<file path="config.mk">
export PLATFORM = ihp-sg13g2
export DESIGN_NAME = nmr_pulse_table_sequencer
export DESIGN_NICKNAME = d
export VERILOG_FILES = /design/src/rtl/nmr_seq_pkg.sv /design/src/rtl/nmr_us_tick.sv /design/src/rtl/nmr_pulse_table_sequencer.sv
export SDC_FILE = /design/constraint.sdc
export NUM_CORES = 1
export LEC_CHECK = 0
export BUFFER_PORTS_ARGS = -buffer_cell sg13g2_buf_2
export CAP_MARGIN = 20
export CORE_MARGIN = 20
export CORE_UTILIZATION = 45
export CTS_BUF_LIST = sg13g2_buf_4
export CTS_CLUSTER_DIAMETER = 60
export DETAILED_ROUTE_END_ITERATION = 6
export GPL_TIMING_DRIVEN = 0
export SLEW_MARGIN = 20
export SYNTH_ARGS = -nofsm -noshare
export SYNTH_HDL_FRONTEND = slang
export SYNTH_SLANG_ARGS = --single-unit
</file>
<file path="constraint.sdc">
create_clock -name clk -period 4.55 [get_ports clk]
set_input_delay 0.455 -clock clk [delete_from_list [all_inputs] [get_ports clk]]
set_output_delay 0.455 -clock clk [all_outputs]
set_load 0.02 [all_outputs]
</file>
<file path="src/rtl/nmr_seq_pkg.sv">
// ---------------------------------------------------------------------------
// nmr_seq_pkg : shared types for the table-driven NMR pulse sequencer
// Revision    : 1.0
// ---------------------------------------------------------------------------
`default_nettype none

package nmr_seq_pkg;

  localparam int SEQ_TW  = 32;
  localparam int SEQ_PHW = 2;

  typedef enum logic [2:0] {
    S_IDLE  = 3'd0,
    S_LOAD  = 3'd1,
    S_PULSE = 3'd2,
    S_GAP   = 3'd3,
    S_DONE  = 3'd4
  } seq_state_t;

  typedef struct packed {
    logic [SEQ_TW-1:0]  len;
    logic [SEQ_TW-1:0]  gap;
    logic [SEQ_PHW-1:0] phase;
  } seq_entry_t;

endpackage

`default_nettype wire

</file>
<file path="src/rtl/nmr_us_tick.sv">
// ---------------------------------------------------------------------------
// nmr_us_tick : microsecond prescaler; tick is high in the last cycle of each us
// Revision    : 1.0
// ---------------------------------------------------------------------------
`default_nettype none

module nmr_us_tick #(
  parameter int US_DIVIDER = 125
) (
  input  logic clk,
  input  logic rst_n,
  input  logic reload,
  output logic tick
);

  localparam int              CW     = $clog2(US_DIVIDER);
  localparam logic [CW-1:0]   RELOAD = CW'(US_DIVIDER - 1);

  logic [CW-1:0] r_cnt;

  always_ff @(posedge clk or negedge rst_n) begin
    if (!rst_n) begin
      r_cnt <= RELOAD;
    end else if (reload || (r_cnt == '0)) begin
      r_cnt <= RELOAD;
    end else begin
      r_cnt <= r_cnt - 1'b1;
    end
  end

  assign tick = (r_cnt == '0);

endmodule

`default_nettype wire

</file>
<file path="src/rtl/nmr_pulse_table_sequencer.sv">
// ---------------------------------------------------------------------------
// nmr_pulse_table_sequencer : table-driven RF pulse sequencer, optional
// receiver blanking when NMR_SEQ_BLANK_EN is defined.   Revision : 1.0
// ---------------------------------------------------------------------------
`default_nettype none

module nmr_pulse_table_sequencer
  import nmr_seq_pkg::*;
#(
  parameter int US_DIVIDER = 125,
  parameter int N_ENTRIES  = 8,
  parameter int TW         = SEQ_TW,
  parameter int PHW        = SEQ_PHW,
  parameter int LW         = 16,
  localparam int AW        = $clog2(N_ENTRIES)
) (
  input  logic           clk,
  input  logic           rst_n,
  input  logic           wr_en,
  input  logic [AW-1:0]  wr_addr,
  input  logic [TW-1:0]  wr_len,
  input  logic [TW-1:0]  wr_gap,
  input  logic [PHW-1:0] wr_phase,
  input  logic [AW:0]    n_entries,
  input  logic [LW-1:0]  loop_cnt,
  input  logic [TW-1:0]  blank_len,
  input  logic           start,
  input  logic           abort,
  input  logic           force_on,
  output logic           pulse_out,
  output logic [PHW-1:0] phase_out,
  output logic           sync_out,
  output logic           blank_out,
  output logic           busy,
  output logic           done
);

  localparam logic [AW:0] N_MAX = (AW + 1)'(N_ENTRIES);

  seq_entry_t     r_table [N_ENTRIES];
  seq_state_t     r_state;
  logic [AW-1:0]  r_idx;
  logic [AW:0]    r_n;
  logic [LW-1:0]  r_loop;
  logic [LW-1:0]  r_pass;
  logic [TW-1:0]  r_us;
  logic           r_pulse;
  logic [PHW-1:0] r_phase;
  logic           r_sync;
  logic           r_busy;
  logic           r_done;

  seq_entry_t     w_entry;
  logic           w_tick;
  logic           w_us_end;
  logic           w_last;
  logic           w_entry_end;

  always_ff @(posedge clk) begin
    if (wr_en && !r_busy) begin
      r_table[wr_addr] <= '{len: wr_len, gap: wr_gap, phase: wr_phase};
    end
  end

  assign w_entry  = r_table[r_idx];
  assign w_us_end = w_tick && (r_us == TW'(1));
  assign w_last   = ({1'b0, r_idx} == (r_n - 1'b1));

  // An entry finishes either in its own LOAD (empty entry) or when the last timed phase expires.
  assign w_entry_end = ((r_state == S_LOAD) && (r_n != '0) &&
                        (w_entry.len == '0) && (w_entry.gap == '0))
                    || ((r_state == S_PULSE) && w_us_end && (w_entry.gap == '0))
                    || ((r_state == S_GAP) && w_us_end);

  nmr_us_tick #(.US_DIVIDER(US_DIVIDER)) u_us_tick (
    .clk    (clk),
    .rst_n  (rst_n),
    .reload (r_state == S_LOAD),
    .tick   (w_tick)
  );

  always_ff @(posedge clk or negedge rst_n) begin
    if (!rst_n) begin
      r_state <= S_IDLE;
      r_idx   <= '0;
      r_n     <= '0;
      r_loop  <= '0;
      r_pass  <= '0;
      r_us    <= '0;
      r_pulse <= 1'b0;
      r_phase <= '0;
      r_sync  <= 1'b0;
      r_busy  <= 1'b0;
      r_done  <= 1'b0;
    end else if (abort) begin
      r_state <= S_IDLE;
      r_idx   <= '0;
      r_pass  <= '0;
      r_us    <= '0;
      r_pulse <= 1'b0;
      r_phase <= '0;
      r_sync  <= 1'b0;
      r_busy  <= 1'b0;
      r_done  <= 1'b0;
    end else begin
      r_done <= 1'b0;
      case (r_state)
        S_IDLE: begin
          if (start) begin
            r_state <= S_LOAD;
            r_busy  <= 1'b1;
            r_idx   <= '0;
            r_pass  <= '0;
            r_n     <= (n_entries > N_MAX) ? N_MAX : n_entries;
            r_loop  <= loop_cnt;
          end
        end
        S_LOAD: begin
          if (r_n == '0) begin
            r_state <= S_DONE;
            r_done  <= 1'b1;
          end else begin
            r_phase <= w_entry.phase;
            if (w_entry.len != '0) begin
              r_state <= S_PULSE;
              r_pulse <= 1'b1;
              r_us    <= w_entry.len;
              r_sync  <= (r_idx == '0) && (r_pass == '0);
            end else if (w_entry.gap != '0) begin
              r_state <= S_GAP;
              r_pulse <= 1'b0;
              r_us    <= w_entry.gap;
            end
          end
        end
        S_PULSE: begin
          if (w_us_end) begin
            r_sync <= 1'b0;
            if (w_entry.gap != '0) begin
              r_state <= S_GAP;
              r_pulse <= 1'b0;
              r_us    <= w_entry.gap;
            end
          end else if (w_tick) begin
            r_us <= r_us - 1'b1;
          end
        end
        S_GAP: begin
          if (!w_us_end && w_tick) begin
            r_us <= r_us - 1'b1;
          end
        end
        S_DONE: begin
          r_state <= S_IDLE;
          r_busy  <= 1'b0;
          r_pulse <= 1'b0;
          r_phase <= '0;
          r_idx   <= '0;
          r_pass  <= '0;
        end
        default: r_state <= S_IDLE;
      endcase

      if (w_entry_end) begin
        if (w_last && (r_pass >= r_loop)) begin
          r_state <= S_DONE;
          r_done  <= 1'b1;
        end else begin
          r_state <= S_LOAD;
          r_idx   <= w_last ? '0 : r_idx + 1'b1;
          if (w_last) begin
            r_pass <= r_pass + 1'b1;
          end
        end
      end
    end
  end

  assign pulse_out = r_pulse | force_on;
  assign phase_out = r_phase;
  assign sync_out  = r_sync;
  assign busy      = r_busy;
  assign done      = r_done;

`ifdef NMR_SEQ_BLANK_EN
  logic          w_fall;
  logic          w_trig;
  logic          w_blank_tick;
  logic          r_blank;
  logic [TW-1:0] r_blank_cnt;

  // Next-edge falling of the internal gate, mirroring every path that drops r_pulse.
  always_comb begin
    w_fall = 1'b0;
    if (r_pulse) begin
      if (abort) begin
        w_fall = 1'b1;
      end else begin
        case (r_state)
          S_PULSE: w_fall = w_us_end && (w_entry.gap != '0);
          S_LOAD:  w_fall = (r_n != '0) && (w_entry.len == '0) && (w_entry.gap != '0);
          S_DONE:  w_fall = 1'b1;
          default: w_fall = 1'b0;
        endcase
      end
    end
  end

  assign w_trig = w_fall && (blank_len != '0);

  nmr_us_tick #(.US_DIVIDER(US_DIVIDER)) u_blank_tick (
    .clk    (clk),
    .rst_n  (rst_n),
    .reload (w_trig),
    .tick   (w_blank_tick)
  );

  always_ff @(posedge clk or negedge rst_n) begin
    if (!rst_n) begin
      r_blank     <= 1'b0;
      r_blank_cnt <= '0;
    end else if (w_trig) begin
      r_blank     <= 1'b1;
      r_blank_cnt <= blank_len;
    end else if (r_blank && w_blank_tick) begin
      if (r_blank_cnt == TW'(1)) begin
        r_blank <= 1'b0;
      end
      r_blank_cnt <= r_blank_cnt - 1'b1;
    end
  end

  assign blank_out = r_blank;
`else
  logic w_unused_blank;
  assign w_unused_blank = ^blank_len;
  assign blank_out      = 1'b0;
`endif

endmodule

`default_nettype wire

</file>
==> impl_metrics.env, run 1 <==
export IMPL_hold_class="in -> reg"
export IMPL_end_kind="flip-flop"
export IMPL_drive_gt1_share_pct=9.09
export IMPL_hp_start="loop_cnt[7]"
export IMPL_area_growth_pct=13.0
export IMPL_gp_congestion=0.533
export IMPL_dieWidth_um=396
export IMPL_outcome="complete, but fails checks"
export IMPL_final_hold_violation_count=0
export IMPL_synth_area_top_cells="dfrbpq_1 53%, mux2_1 20%, mux4_1 6.1%"
export IMPL_powerDensity_nw_per_um2=254
export IMPL_pre_cts_ws_ns=-0.590
export IMPL_wl_metal4_um=10700
export IMPL_tns_ns=0
export IMPL_power_leakage_nw=4150
export IMPL_yosys_area_top_type_share_pct=52.9
export IMPL_grt_start_max_net_pins=17
export IMPL_portBuffers=31
export IMPL_ctsHtreeMaxLevel=4
export IMPL_clk_latency_ns=0.56
export IMPL_rsz0062_at_grt="false"
export IMPL_crit_start="r_idx[0]"
export IMPL_ys_seq_elements=615
export IMPL_yosys_most_used_dff="dfrbpq_1"
export IMPL_min_period_ns=4.44
export IMPL_tritoncts="built"
export IMPL_seqCellArea_um2=30100
export IMPL_finClkSkew_ns=0.0260
export IMPL_synth_distinct_cells=41
export IMPL_dr_wl_metal3_um=67100
export IMPL_clk_pin_slew_worst_paths_ns=0.06
export IMPL_grt_pass1_wl_um=209000
export IMPL_maxSlewViolCount=0
export IMPL_period_share_pct=97.6
export IMPL_drt_pass1_iter_count=7
export IMPL_core_area_um2=125000
export IMPL_yosysSeqAreaShare_pct=52.9
export IMPL_postPlaceCellArea_um2=62200
export IMPL_crit_required_ns=4.99
export IMPL_die_y_um=396
export IMPL_avgSynthCellArea_um2=22.2
export IMPL_rows=93
export IMPL_ir_drop_uv=4570
export IMPL_dp_cells=3282
export IMPL_cts_root_buffer="buf_4"
export IMPL_r2r_start="r_idx[0]"
export IMPL_maxCapViolCount=0
export IMPL_via_count=22800
export IMPL_path_max_fanout=8
export IMPL_yosys_area_top_type="dfrbpq_1"
export IMPL_wl_metal2_um=71200
export IMPL_drc=0
export IMPL_fin_area_um2=64300
export IMPL_path_class="reg -> reg"
export IMPL_synthesis_area_um2=56900
export IMPL_antenna_found_initial=1
export IMPL_grtUsageTotal_pct=12.3
export IMPL_diodes=0
export IMPL_setup_viol=0
export IMPL_synth_cells=2563
export IMPL_initial_core_util_pct=45.6
export IMPL_worstSetupStartpointType="flip-flop"
export IMPL_drtIter0Drc=1737
export IMPL_final_antenna_net_count=0
export IMPL_final_nets=3524
export IMPL_dieArea_um2=157000
export IMPL_viasPerCell=6.61
export IMPL_worst_pin_slew_ns=0.618
export IMPL_routed_wl_um=150000
export IMPL_fillers=6779
export IMPL_stdcell_count=3443
export IMPL_cts_buffers_inserted=105
export IMPL_cts_sinks=615
export IMPL_fin_ws_ns=0.110
export IMPL_violations="max-fanout violations"
export IMPL_dp_hpwl_um=117000
export IMPL_max_slew_margin_pct=75.4
export IMPL_drv_fanout=1
export IMPL_detail_route_wl_per_cell_um=43.5
export IMPL_multiInputGateArea_um2=23300
export IMPL_ios=134
export IMPL_cts_buffer_depth=3
export IMPL_first_global_vias=23100
export IMPL_highest_layer="Metal5"
export IMPL_cp_arrival_ns=4.88
export IMPL_fmax_mhz=225
export IMPL_grt_ovfl_total=0
export IMPL_nWellTaps=0
export IMPL_synth_warning_count=1
[state kept, by name, indices dropped and copies added (netlist names)]
register and cells:
r_idx 3, r_loop 16, u_us_tick.r_cnt 7, r_n 4, sync_out 1, r_pulse 1
r_table 528, phase_out 2, r_state 3, r_pass 16, done 1, busy 1
r_us 32
[power by group]
part	total (mW)	switching, mW	internal (mW)
clock	2.33	1.36	0.966
sequential	10.5	0.748	9.75
combinational	3.48	1.66	1.82
total	16.3	3.77	12.5
[area by class of cell]
class / count / area share, %
timing repair buffer: 200 / 2.49
tie: 529 / 5.97
inverter: 41 / 0.369
clock inverter: 40 / 0.485
multi-input combinational: 1625 / 36.3
buffer: 280 / 5.02
sequential: 615 / 46.8
clock buffer: 113 / 2.55
[timing repair]
item                                    CTS  global route
setup buffers                             1             0
pin swaps                                 1             1
resized for setup                        11             6
endpoints found under the setup margin   56            17
hold buffers                              0             7
endpoints found under the hold margin     0             7
[Yosys cell counts, types with 8 or more instances]
master    number
nand2_1      108
a221oi_1      24
buf_16        13
buf_2         28
buf_8         31
inv_1         37
mux4_1        91
nand4_1       15
xor2_1         8
nand2b_1      67
nor3_1        65
nor2b_1       24
a21o_1        18
mux2_1       616
nand3_1       39
o21ai_1      134
or3_1         10
a22oi_1       25
buf_1        188
nand3b_1      31
buf_4         20
or2_1         18
a21oi_1       87
dfrbpq_1     615
xnor2_1       12
nor4_1        24
nor2_1       136
and2_1        30
[critical path: stages (launching register included)]
cell,delay [ns]
dfrbpq_1,0.27
buf_16,0.11
buf_2,0.21
buf_8,0.13
buf_1,0.19
buf_4,0.20
buf_1,0.36
buf_4,0.25
buf_1,0.34
a22oi_1,0.15
o21ai_1,0.24
nand4_1,0.17
nor4_2,0.29
buf_8,0.15
a21oi_2,0.07
buf_8,0.10
buf_1,0.23
o21ai_1,0.20
buf_8,0.15
buf_16,0.08
buf_1,0.20
o21ai_1,0.14
a21oi_2,0.09
[per-stage QoR]
| step | utilization [%] | total power [mW] | hold slack (ns) |
|---|---|---|---|
| after floorplan | - | 12.9 | 0.269 |
| after global placement | 48.9 | 13.8 | 0.280 |
| after detailed placement | 49.8 | 14.0 | 0.283 |
| after CTS | 51.4 | 16.2 | 0.0427 |
| after global routing | 51.5 | 16.9 | 0.00133 |
| final | 51.5 | 16.3 | 0.0982 |
[logic make-up after synthesis]
family / after synthesis / synth area share (%)
buffers and inverters: 321 / 6.09
AOI/OAI and AO/OA: 295 / 5.19
other: 2 / 0.0255
xor gates and xnor gates: 20 / 0.510
and+or+nand+nor: 603 / 9.57
muxes: 707 / 25.7
DFF: 615 / 52.9
[per-layer routing]
metal   vias to the layer above  GRT usage (%)
Metal4                       55           1.27
Metal2                    10900           28.7
Metal3                      961           20.1
Metal5                        -         0.0983
Metal1                    10900              -
[path summary, 6_finish.rpt]
path | to | slack (ns) | cells after the start
setup reg to reg | r_us[15] | 0.11 | 22
setup / recovery | r_us[15] | 0.11 | 22
min in group asynchronous | r_pass[7] | 0.46 | 3
hold / removal | r_loop[7] | 0.1 | 2
hold reg to reg | u_us_tick.r_cnt[0] | 0.30 | 1
max in group asynchronous | r_n[1] | 3.43 | 5
[placed cells by master, fill, tap and decap left out, drive strengths merged, types with 8 or more instances in the layout]
master  instances
a22oi          25
nor2b          27
a21oi          94
and2           30
or3            10
buf           586
a21o           18
nor3           70
mux2          616
mux4           91
or2            18
a221oi         24
nor4           29
nand3          39
dfrbpq        615
nand4          15
nor2          143
o21ai         134
nand2         108
tiehi         528
xor2            8
inv            81
nand2b         70
xnor2          12
nand3b         31
Power figures use the tool's default switching activity.
==> inputs of run 2 (changes only) <==
MAX_ROUTING_LAYER = Metal4   (was default)
==> run 2 against run 1 <==
Compared with the run above: the run still ends with max-fanout violations unresolved; largest cell class unchanged; clock skew is 0.0048 ns higher; combinational power about the same; critical path depth did not move; power about the same; largest power group unchanged; core utilization is essentially flat; clock-buffer cell count unchanged; worst hold slack got worse by 0.0021 ns.
==> impl_metrics.env, run 2 (synthesis results as in run 1) <==
export IMPL_setup_viol=0
export IMPL_routed_wl_um=150000
export IMPL_pre_cts_ws_ns=-0.590
export IMPL_slowest_stage="buf_1"
export IMPL_cp_slowest_stage_delay_ns=0.38
export IMPL_drive_gt1_share_pct=9.09
export IMPL_portBuffers=31
export IMPL_grt_start_max_net_pins=17
export IMPL_pwr_share_clk_pct=14.2
export IMPL_min_period_ns=4.43
export IMPL_fin_ws_ns=0.121
export IMPL_ios=134
export IMPL_fmax_mhz=226
export IMPL_hold_class="in -> reg"
export IMPL_whs_path_depth=2
export IMPL_drtIter0Drc=1622
export IMPL_final_nets=3524
export IMPL_nWellTaps=0
export IMPL_path_common_cell="buf_1"
export IMPL_grtUsageTotal_pct=17.0
export IMPL_combPwrFrac_pct=21.4
export IMPL_r2r_start="r_idx[0]"
export IMPL_detail_route_wl_per_cell_um=43.4
export IMPL_crit_required_ns=4.98
export IMPL_cts_buffer_depth=3
export IMPL_p_switching_mw=3.77
export IMPL_gp_congestion=0.668
export IMPL_stdcell_count=3444
export IMPL_die_y_um=396
export IMPL_drv_fanout=1
export IMPL_rrSetupSlack_ns=0.12
export IMPL_grt_ovfl_total=0
export IMPL_drt_pass1_iter_count=5
export IMPL_reg2reg_to="r_us[15]"
export IMPL_wl_metal4_um=9510
export IMPL_dr_wl_metal3_um=67900
export IMPL_drc=0
export IMPL_cts_sinks=615
export IMPL_final_cell_mix="616 x mux2_1, 615 x dfrbpq_1, 528 x tiehi, 333 x buf_1, 136 x nor2_1"
export IMPL_path_max_fanout=8
export IMPL_path_class="reg -> reg"
export IMPL_clk_pin_slew_worst_paths_ns=0.06
export IMPL_cp_arrival_ns=4.86
export IMPL_worst_pin_slew_ns=0.674
export IMPL_final_common_cell="mux2_1"
export IMPL_first_global_vias=23400
export IMPL_hp_start="loop_cnt[7]"
export IMPL_postPlaceCellArea_um2=62200
export IMPL_regMostFlops="r_table"
export IMPL_final_hold_violation_count=0
export IMPL_cts_root_buffer="buf_4"
export IMPL_seqCellArea_um2=30100
export IMPL_hold_slack_ns=0.0961
export IMPL_core_area_um2=125000
export IMPL_critical_path_cell_chain="buf_16, buf_2, buf_8, buf_1, buf_4, buf_1, buf_4, buf_1, a22oi_1, o21ai_1, nand4_1, nor4_2, buf_8, a21oi_2, buf_8, buf_1, o21ai_1, buf_8, buf_16, buf_1, o21ai_1, a21oi_2"
export IMPL_ir_drop_uv=4570
export IMPL_maxSlewViolCount=0
export IMPL_dp_cells=3282
export IMPL_top_regs="r_table (528), r_us (32)"
export IMPL_dp_hpwl_um=117000
export IMPL_outcome="complete, but fails checks"
export IMPL_viasPerCell=6.60
export IMPL_dieArea_um2=157000
export IMPL_power_leakage_nw=4150
export IMPL_switching_share_pct=23.1
export IMPL_p_int_mw=12.5
export IMPL_via_count=22700
export IMPL_maxCapViolCount=0
export IMPL_final_antenna_net_count=0
export IMPL_tritoncts="built"
export IMPL_initial_core_util_pct=45.6
export IMPL_sequentialPowerShare_pct=64.4
export IMPL_rows=93
export IMPL_end_kind="flip-flop"
export IMPL_fin_area_um2=64300
export IMPL_antenna_found_initial=1
export IMPL_finClkSkew_ns=0.0308
export IMPL_grt_pass1_wl_um=209000
export IMPL_wl_metal2_um=72200
export IMPL_period_share_pct=97.3
export IMPL_violations="max-fanout violations"
export IMPL_multiInputGateArea_um2=23300
export IMPL_cts_buffers_inserted=105
export IMPL_area_growth_pct=13.0
export IMPL_clk_latency_ns=0.57
export IMPL_max_slew_margin_pct=73.1
export IMPL_rsz0062_at_grt="false"
export IMPL_fillers=6778
export IMPL_whs_endpoint="r_loop[7]"
export IMPL_powerDensity_nw_per_um2=253
export IMPL_ctsHtreeMaxLevel=4
export IMPL_largest_register_ffs=528
export IMPL_dieWidth_um=396
export IMPL_worstSetupStartpointType="flip-flop"
export IMPL_ff2ff_path_depth=22
==> run 2: final cells by class <==
cell class                      instances  share of cell area, %
Sequential cell                       615                   46.8
Multi-Input combinational cell       1625                   36.3
Tie cell                              529                   5.97
Buffer                                280                   5.02
Clock buffer                          113                   2.55
Timing Repair Buffer                  200                   2.49
Clock inverter                         40                  0.485
Inverter                               41                  0.369
Antenna cell                            1                0.00846
==> run 2: critical path, delay by kind of cell, from the launching register on <==
| kind | cells | cell delay [ns] |
|---|---|---|
| buffers and inverters | 14 | 2.71 |
| DFF | 1 | 0.27 |
| and+or+nand+nor | 2 | 0.46 |
| AOI/OAI and AO/OA | 6 | 0.85 |
==> run 2: repair_timing <==
item	4_1_cts	5_1_grt
endpoints found under the hold margin	0	7
setup buffers	1	0
endpoints found under the setup margin	56	17
resized for setup	11	6
pin swaps	1	1
hold buffers	0	7
==> run 2: worst max path at each step <==
| stage | from | endpoint | slack [ns] | depth (start not counted) |
|---|---|---|---|---|
| after detailed placement | r_idx[2] | r_us[15] | -0.59 | 22 |
| after CTS | r_idx[1] | r_us[15] | 0.02 | 23 |
| final | r_idx[0] | r_us[15] | 0.12 | 22 |
| after global routing | r_idx[0] | r_us[22] | 0.001 | 24 |
| after global placement | r_idx[2] | r_pass[8] | 1.74 | 16 |
| after floorplan | r_idx[1] | r_us[15] | 2.45 | 16 |
==> run 2: power by group through the flow <==
stage          combinational [mW]  clock [mW]  sequential [mW]
2_1_floorplan                2.58           0             10.3
3_3_place_gp                 3.26           0             10.5
3_5_place_dp                 3.38           0             10.6
4_1_cts                      3.41        2.30             10.5
5_1_grt                      3.75        2.51             10.6
6_report                     3.49        2.32             10.5
==> run 2: metrics by stage <==
stage	TNS (ns)	util, %	power [mW]
2_1_floorplan	0	-	12.9
3_3_place_gp	0	48.9	13.8
3_5_place_dp	-20.00	49.8	14.0
4_1_cts	0	51.4	16.2
5_1_grt	0	51.5	16.9
6_report	0	51.5	16.3
==> run 2: routing by layer <==
metal   vias to the layer above  global-route usage, %  part of all wire, %
Metal3                      886                   20.2                   45
Metal2                    11000                   28.7                   48
Metal1                    10900                      -                    -
Metal5                        -                      -                    0
Metal4                        0                   1.31                  6.4
==> inputs of run 3 (changes only) <==
ABC_AREA = 1   (was default)
==> run 3 against run 2 <==
Compared with the run above: the flow still finishes with violations (max-fanout violations); final cell count up 31%; via count grew 27%; first-iteration DRC count grew 50%; sequential share of layout area increased by 0.67 points; fmax is 13% higher; wire length increased by 13%; clock skew is 0.0033 ns higher; largest power group unchanged.
==> impl_metrics.env, run 3 <==
export IMPL_outcome="complete, but fails checks"
export IMPL_violations="max-fanout violations"
export IMPL_grt_ovfl_total=0
export IMPL_cp_arrival_ns=4.34
export IMPL_gp_congestion=0.600
export IMPL_drtIter0Drc=2427
export IMPL_worst_pin_slew_ns=0.635
export IMPL_yosys_area_top_type="dfrbpq_1"
export IMPL_cts_sinks=615
export IMPL_nWellTaps=0
export IMPL_end_kind="flip-flop"
export IMPL_final_util_pct=52.9
export IMPL_max_slew_margin_pct=74.7
export IMPL_path_common_cell="buf_1"
export IMPL_r2r_start="r_idx[1]"
export IMPL_final_nets=4606
export IMPL_drc=0
export IMPL_synth_cells=3500
export IMPL_largest_register_ffs=528
export IMPL_power_leakage_nw=3790
export IMPL_avgSynthCellArea_um2=15.6
export IMPL_cts_buffers_inserted=105
export IMPL_antenna_found_initial=1
export IMPL_cp_slowest_stage_delay_ns=0.43
export IMPL_detail_route_wl_per_cell_um=37.5
export IMPL_first_global_vias=27600
export IMPL_critPathCapture="r_us[0]"
export IMPL_tritoncts="built"
export IMPL_cts_root_buffer="buf_4"
export IMPL_die_y_um=389
export IMPL_post_cts_setup_buffers=0
export IMPL_synth_distinct_cells=37
export IMPL_final_common_cell="nand2_1"
export IMPL_drive_gt1_share_pct=8.90
export IMPL_reg2reg_to="r_us[0]"
export IMPL_worstSetupStartpointType="flip-flop"
export IMPL_ff2ff_path_depth=23
export IMPL_tns_ns=0
export IMPL_ir_drop_uv=7820
export IMPL_synthesis_area_um2=54800
export IMPL_period_share_pct=85.9
export IMPL_routed_wl_um=170000
export IMPL_dieArea_um2=151000
export IMPL_synth_top_cells_by_count="766 x nand2_1, 615 x dfrbpq_1, 445 x o21ai_1, 359 x a21oi_1, 328 x nor2_1"
export IMPL_final_hold_violation_count=0
export IMPL_yosys_area_top_type_share_pct=55.0
export IMPL_powerDensity_nw_per_um2=242
export IMPL_maxCapViolCount=0
export IMPL_area_growth_pct=15.8
export IMPL_portBuffers=99
export IMPL_via_count=28800
export IMPL_grt_pass1_wl_um=236000
export IMPL_drv_fanout=1
export IMPL_ctsHtreeMaxLevel=4
export IMPL_dieWidth_um=389
export IMPL_hold_class="in -> reg"
export IMPL_min_period_ns=3.91
export IMPL_whs_path_depth=3
export IMPL_synth_warning_count=1
export IMPL_maxSlewViolCount=0
export IMPL_path_max_fanout=8
export IMPL_fillers=7006
export IMPL_grt_start_max_net_pins=17
export IMPL_rrSetupSlack_ns=0.64
export IMPL_initial_core_util_pct=45.7
export IMPL_core_area_um2=120000
export IMPL_ys_seq_elements=615
export IMPL_crit_start="r_idx[1]"
export IMPL_yosysSeqAreaShare_pct=55.0
export IMPL_crit_required_ns=4.98
export IMPL_yosysMostFrequentCell="nand2_1"
export IMPL_final_antenna_net_count=0
export IMPL_rsz0062_at_grt="false"
export IMPL_grtUsageTotal_pct=19.6
export IMPL_final_cell_mix="766 x nand2_1, 615 x dfrbpq_1, 528 x tiehi, 445 x o21ai_1, 381 x buf_1"
export IMPL_cts_buffer_depth=3
export IMPL_slowest_stage="buf_1"
export IMPL_yosys_most_used_dff="dfrbpq_1"
export IMPL_critical_path_cell_chain="buf_8, buf_1, nand2_2, buf_8, buf_16, buf_1, buf_8, buf_1, nor2b_1, nor2_1, nand4_1, nand2_1, nand2_1, nor2_1, nand2_1, nor2_2, nand2_2, o21ai_1, buf_4, buf_4, buf_1, a22oi_1, o21ai_1"
export IMPL_clk_pin_slew_worst_paths_ns=0.06
export IMPL_viasPerCell=6.36
export IMPL_power_mw=15.3
export IMPL_drt_pass1_iter_count=5
export IMPL_path_class="reg -> reg"
export IMPL_regMostFlops="r_table"
export IMPL_dp_hpwl_um=132000
export IMPL_setup_viol=0
export IMPL_ios=134
export IMPL_rows=91
export IMPL_clk_latency_ns=0.57
export IMPL_fmax_mhz=256
export IMPL_finClkSkew_ns=0.0341
export IMPL_top_regs="r_table (528), r_us (32)"
export IMPL_synth_area_top_cells="dfrbpq_1 55%, nand2_1 10%, o21ai_1 7.4%"
## run 3: cell count changes in the layout (fill, tap and decap cells not counted), sizes merged, moves of 57 or more
| cell | delta |
|---|---|
| inv | +160 |
| o21ai | +311 |
| nand2b | -57 |
| nand3 | +69 |
| a21oi | +265 |
| buf | +106 |
| mux4 | -91 |
| nand2 | +681 |
| a22oi | +81 |
| nor2b | +105 |
| nor2 | +207 |
| mux2 | -610 |
## run 3: how the worst min path moves through the flow
stage	start	to	slack, ns
final	wr_gap[16]	r_table[5][18]	0.10
after global routing	loop_cnt[8]	r_loop[8]	-0.02
after CTS	loop_cnt[15]	r_loop[15]	0.01
after detailed placement	u_us_tick.r_cnt[0]	u_us_tick.r_cnt[0]	0.27
after global placement	u_us_tick.r_cnt[0]	u_us_tick.r_cnt[0]	0.27
after floorplan	u_us_tick.r_cnt[0]	u_us_tick.r_cnt[0]	0.26
## run 3: power breakdown
part,internal (mW),switching [mW]
clock,0.973,1.40
combinational,1.08,1.65
sequential,9.63,0.603
total,11.7,3.66
## run 3: cell type report
type / count / area, µm² / share of cell area [%]
antenna: 1 / 5.44 / 0.00858
sequential: 615 / 30100 / 47.5
clock buffer: 113 / 1640 / 2.59
buffer: 254 / 2830 / 4.46
clock inverter: 42 / 339 / 0.535
tie: 529 / 3840 / 6.05
timing repair buffer: 345 / 2860 / 4.52
inverter: 199 / 1160 / 1.83
multi-input combinational: 2430 / 20600 / 32.5
## run 3: repair_timing
action | CTS | global route
setup endpoints to repair | 0 | 0
hold buffers | 0 | 20
resized for setup | 0 | 0
hold endpoints to repair | 0 | 20
## run 3: stage by stage
stage | instance area (µm²) | hold slack (ns) | instances | setup WS [ns]
final | 63400 | 0.105 | 4528 | 0.639
after detailed placement | 61100 | 0.273 | 4352 | 0.803
after global placement | 59500 | 0.269 | 4126 | 2.02
after CTS | 63100 | 0.0142 | 4507 | 0.771
after floorplan | 58600 | 0.257 | 4027 | 2.85
after global routing | 63400 | -0.0169 | 4528 | 0.493
## run 3: kinds of logic (layout without fill, tap and decap cells)
group | after synthesis | after routing | synth area share [%]
and+or+nand+nor | 1486 | 1486 | 21.3
AOI/OAI and AO/OA | 925 | 925 | 15.8
DFF | 615 | 615 | 55.0
buffers and inverters | 453 | 953 | 7.29
xor gates and xnor gates | 13 | 13 | 0.345
muxes | 6 | 6 | 0.199
other | 2 | 530 | 0.0265
## run 3: per-layer routing
layer	wire, µm	vias up	global-route usage (%)	share of wire [%]
Metal5	0	-	-	0
Metal4	12800	0	0.473	7.5
Metal3	80800	1420	24.3	48
Metal2	76200	13900	32.9	45
Metal1	-	13500	-	-
## run 3: worst max-delay path, delay by kind of cell, from the launching register on
kind | cells | cell delay, ns
and+or+nand+nor | 10 | 1.16
AOI/OAI and AO/OA | 3 | 0.41
DFF | 1 | 0.19
buffers and inverters | 10 | 2.02
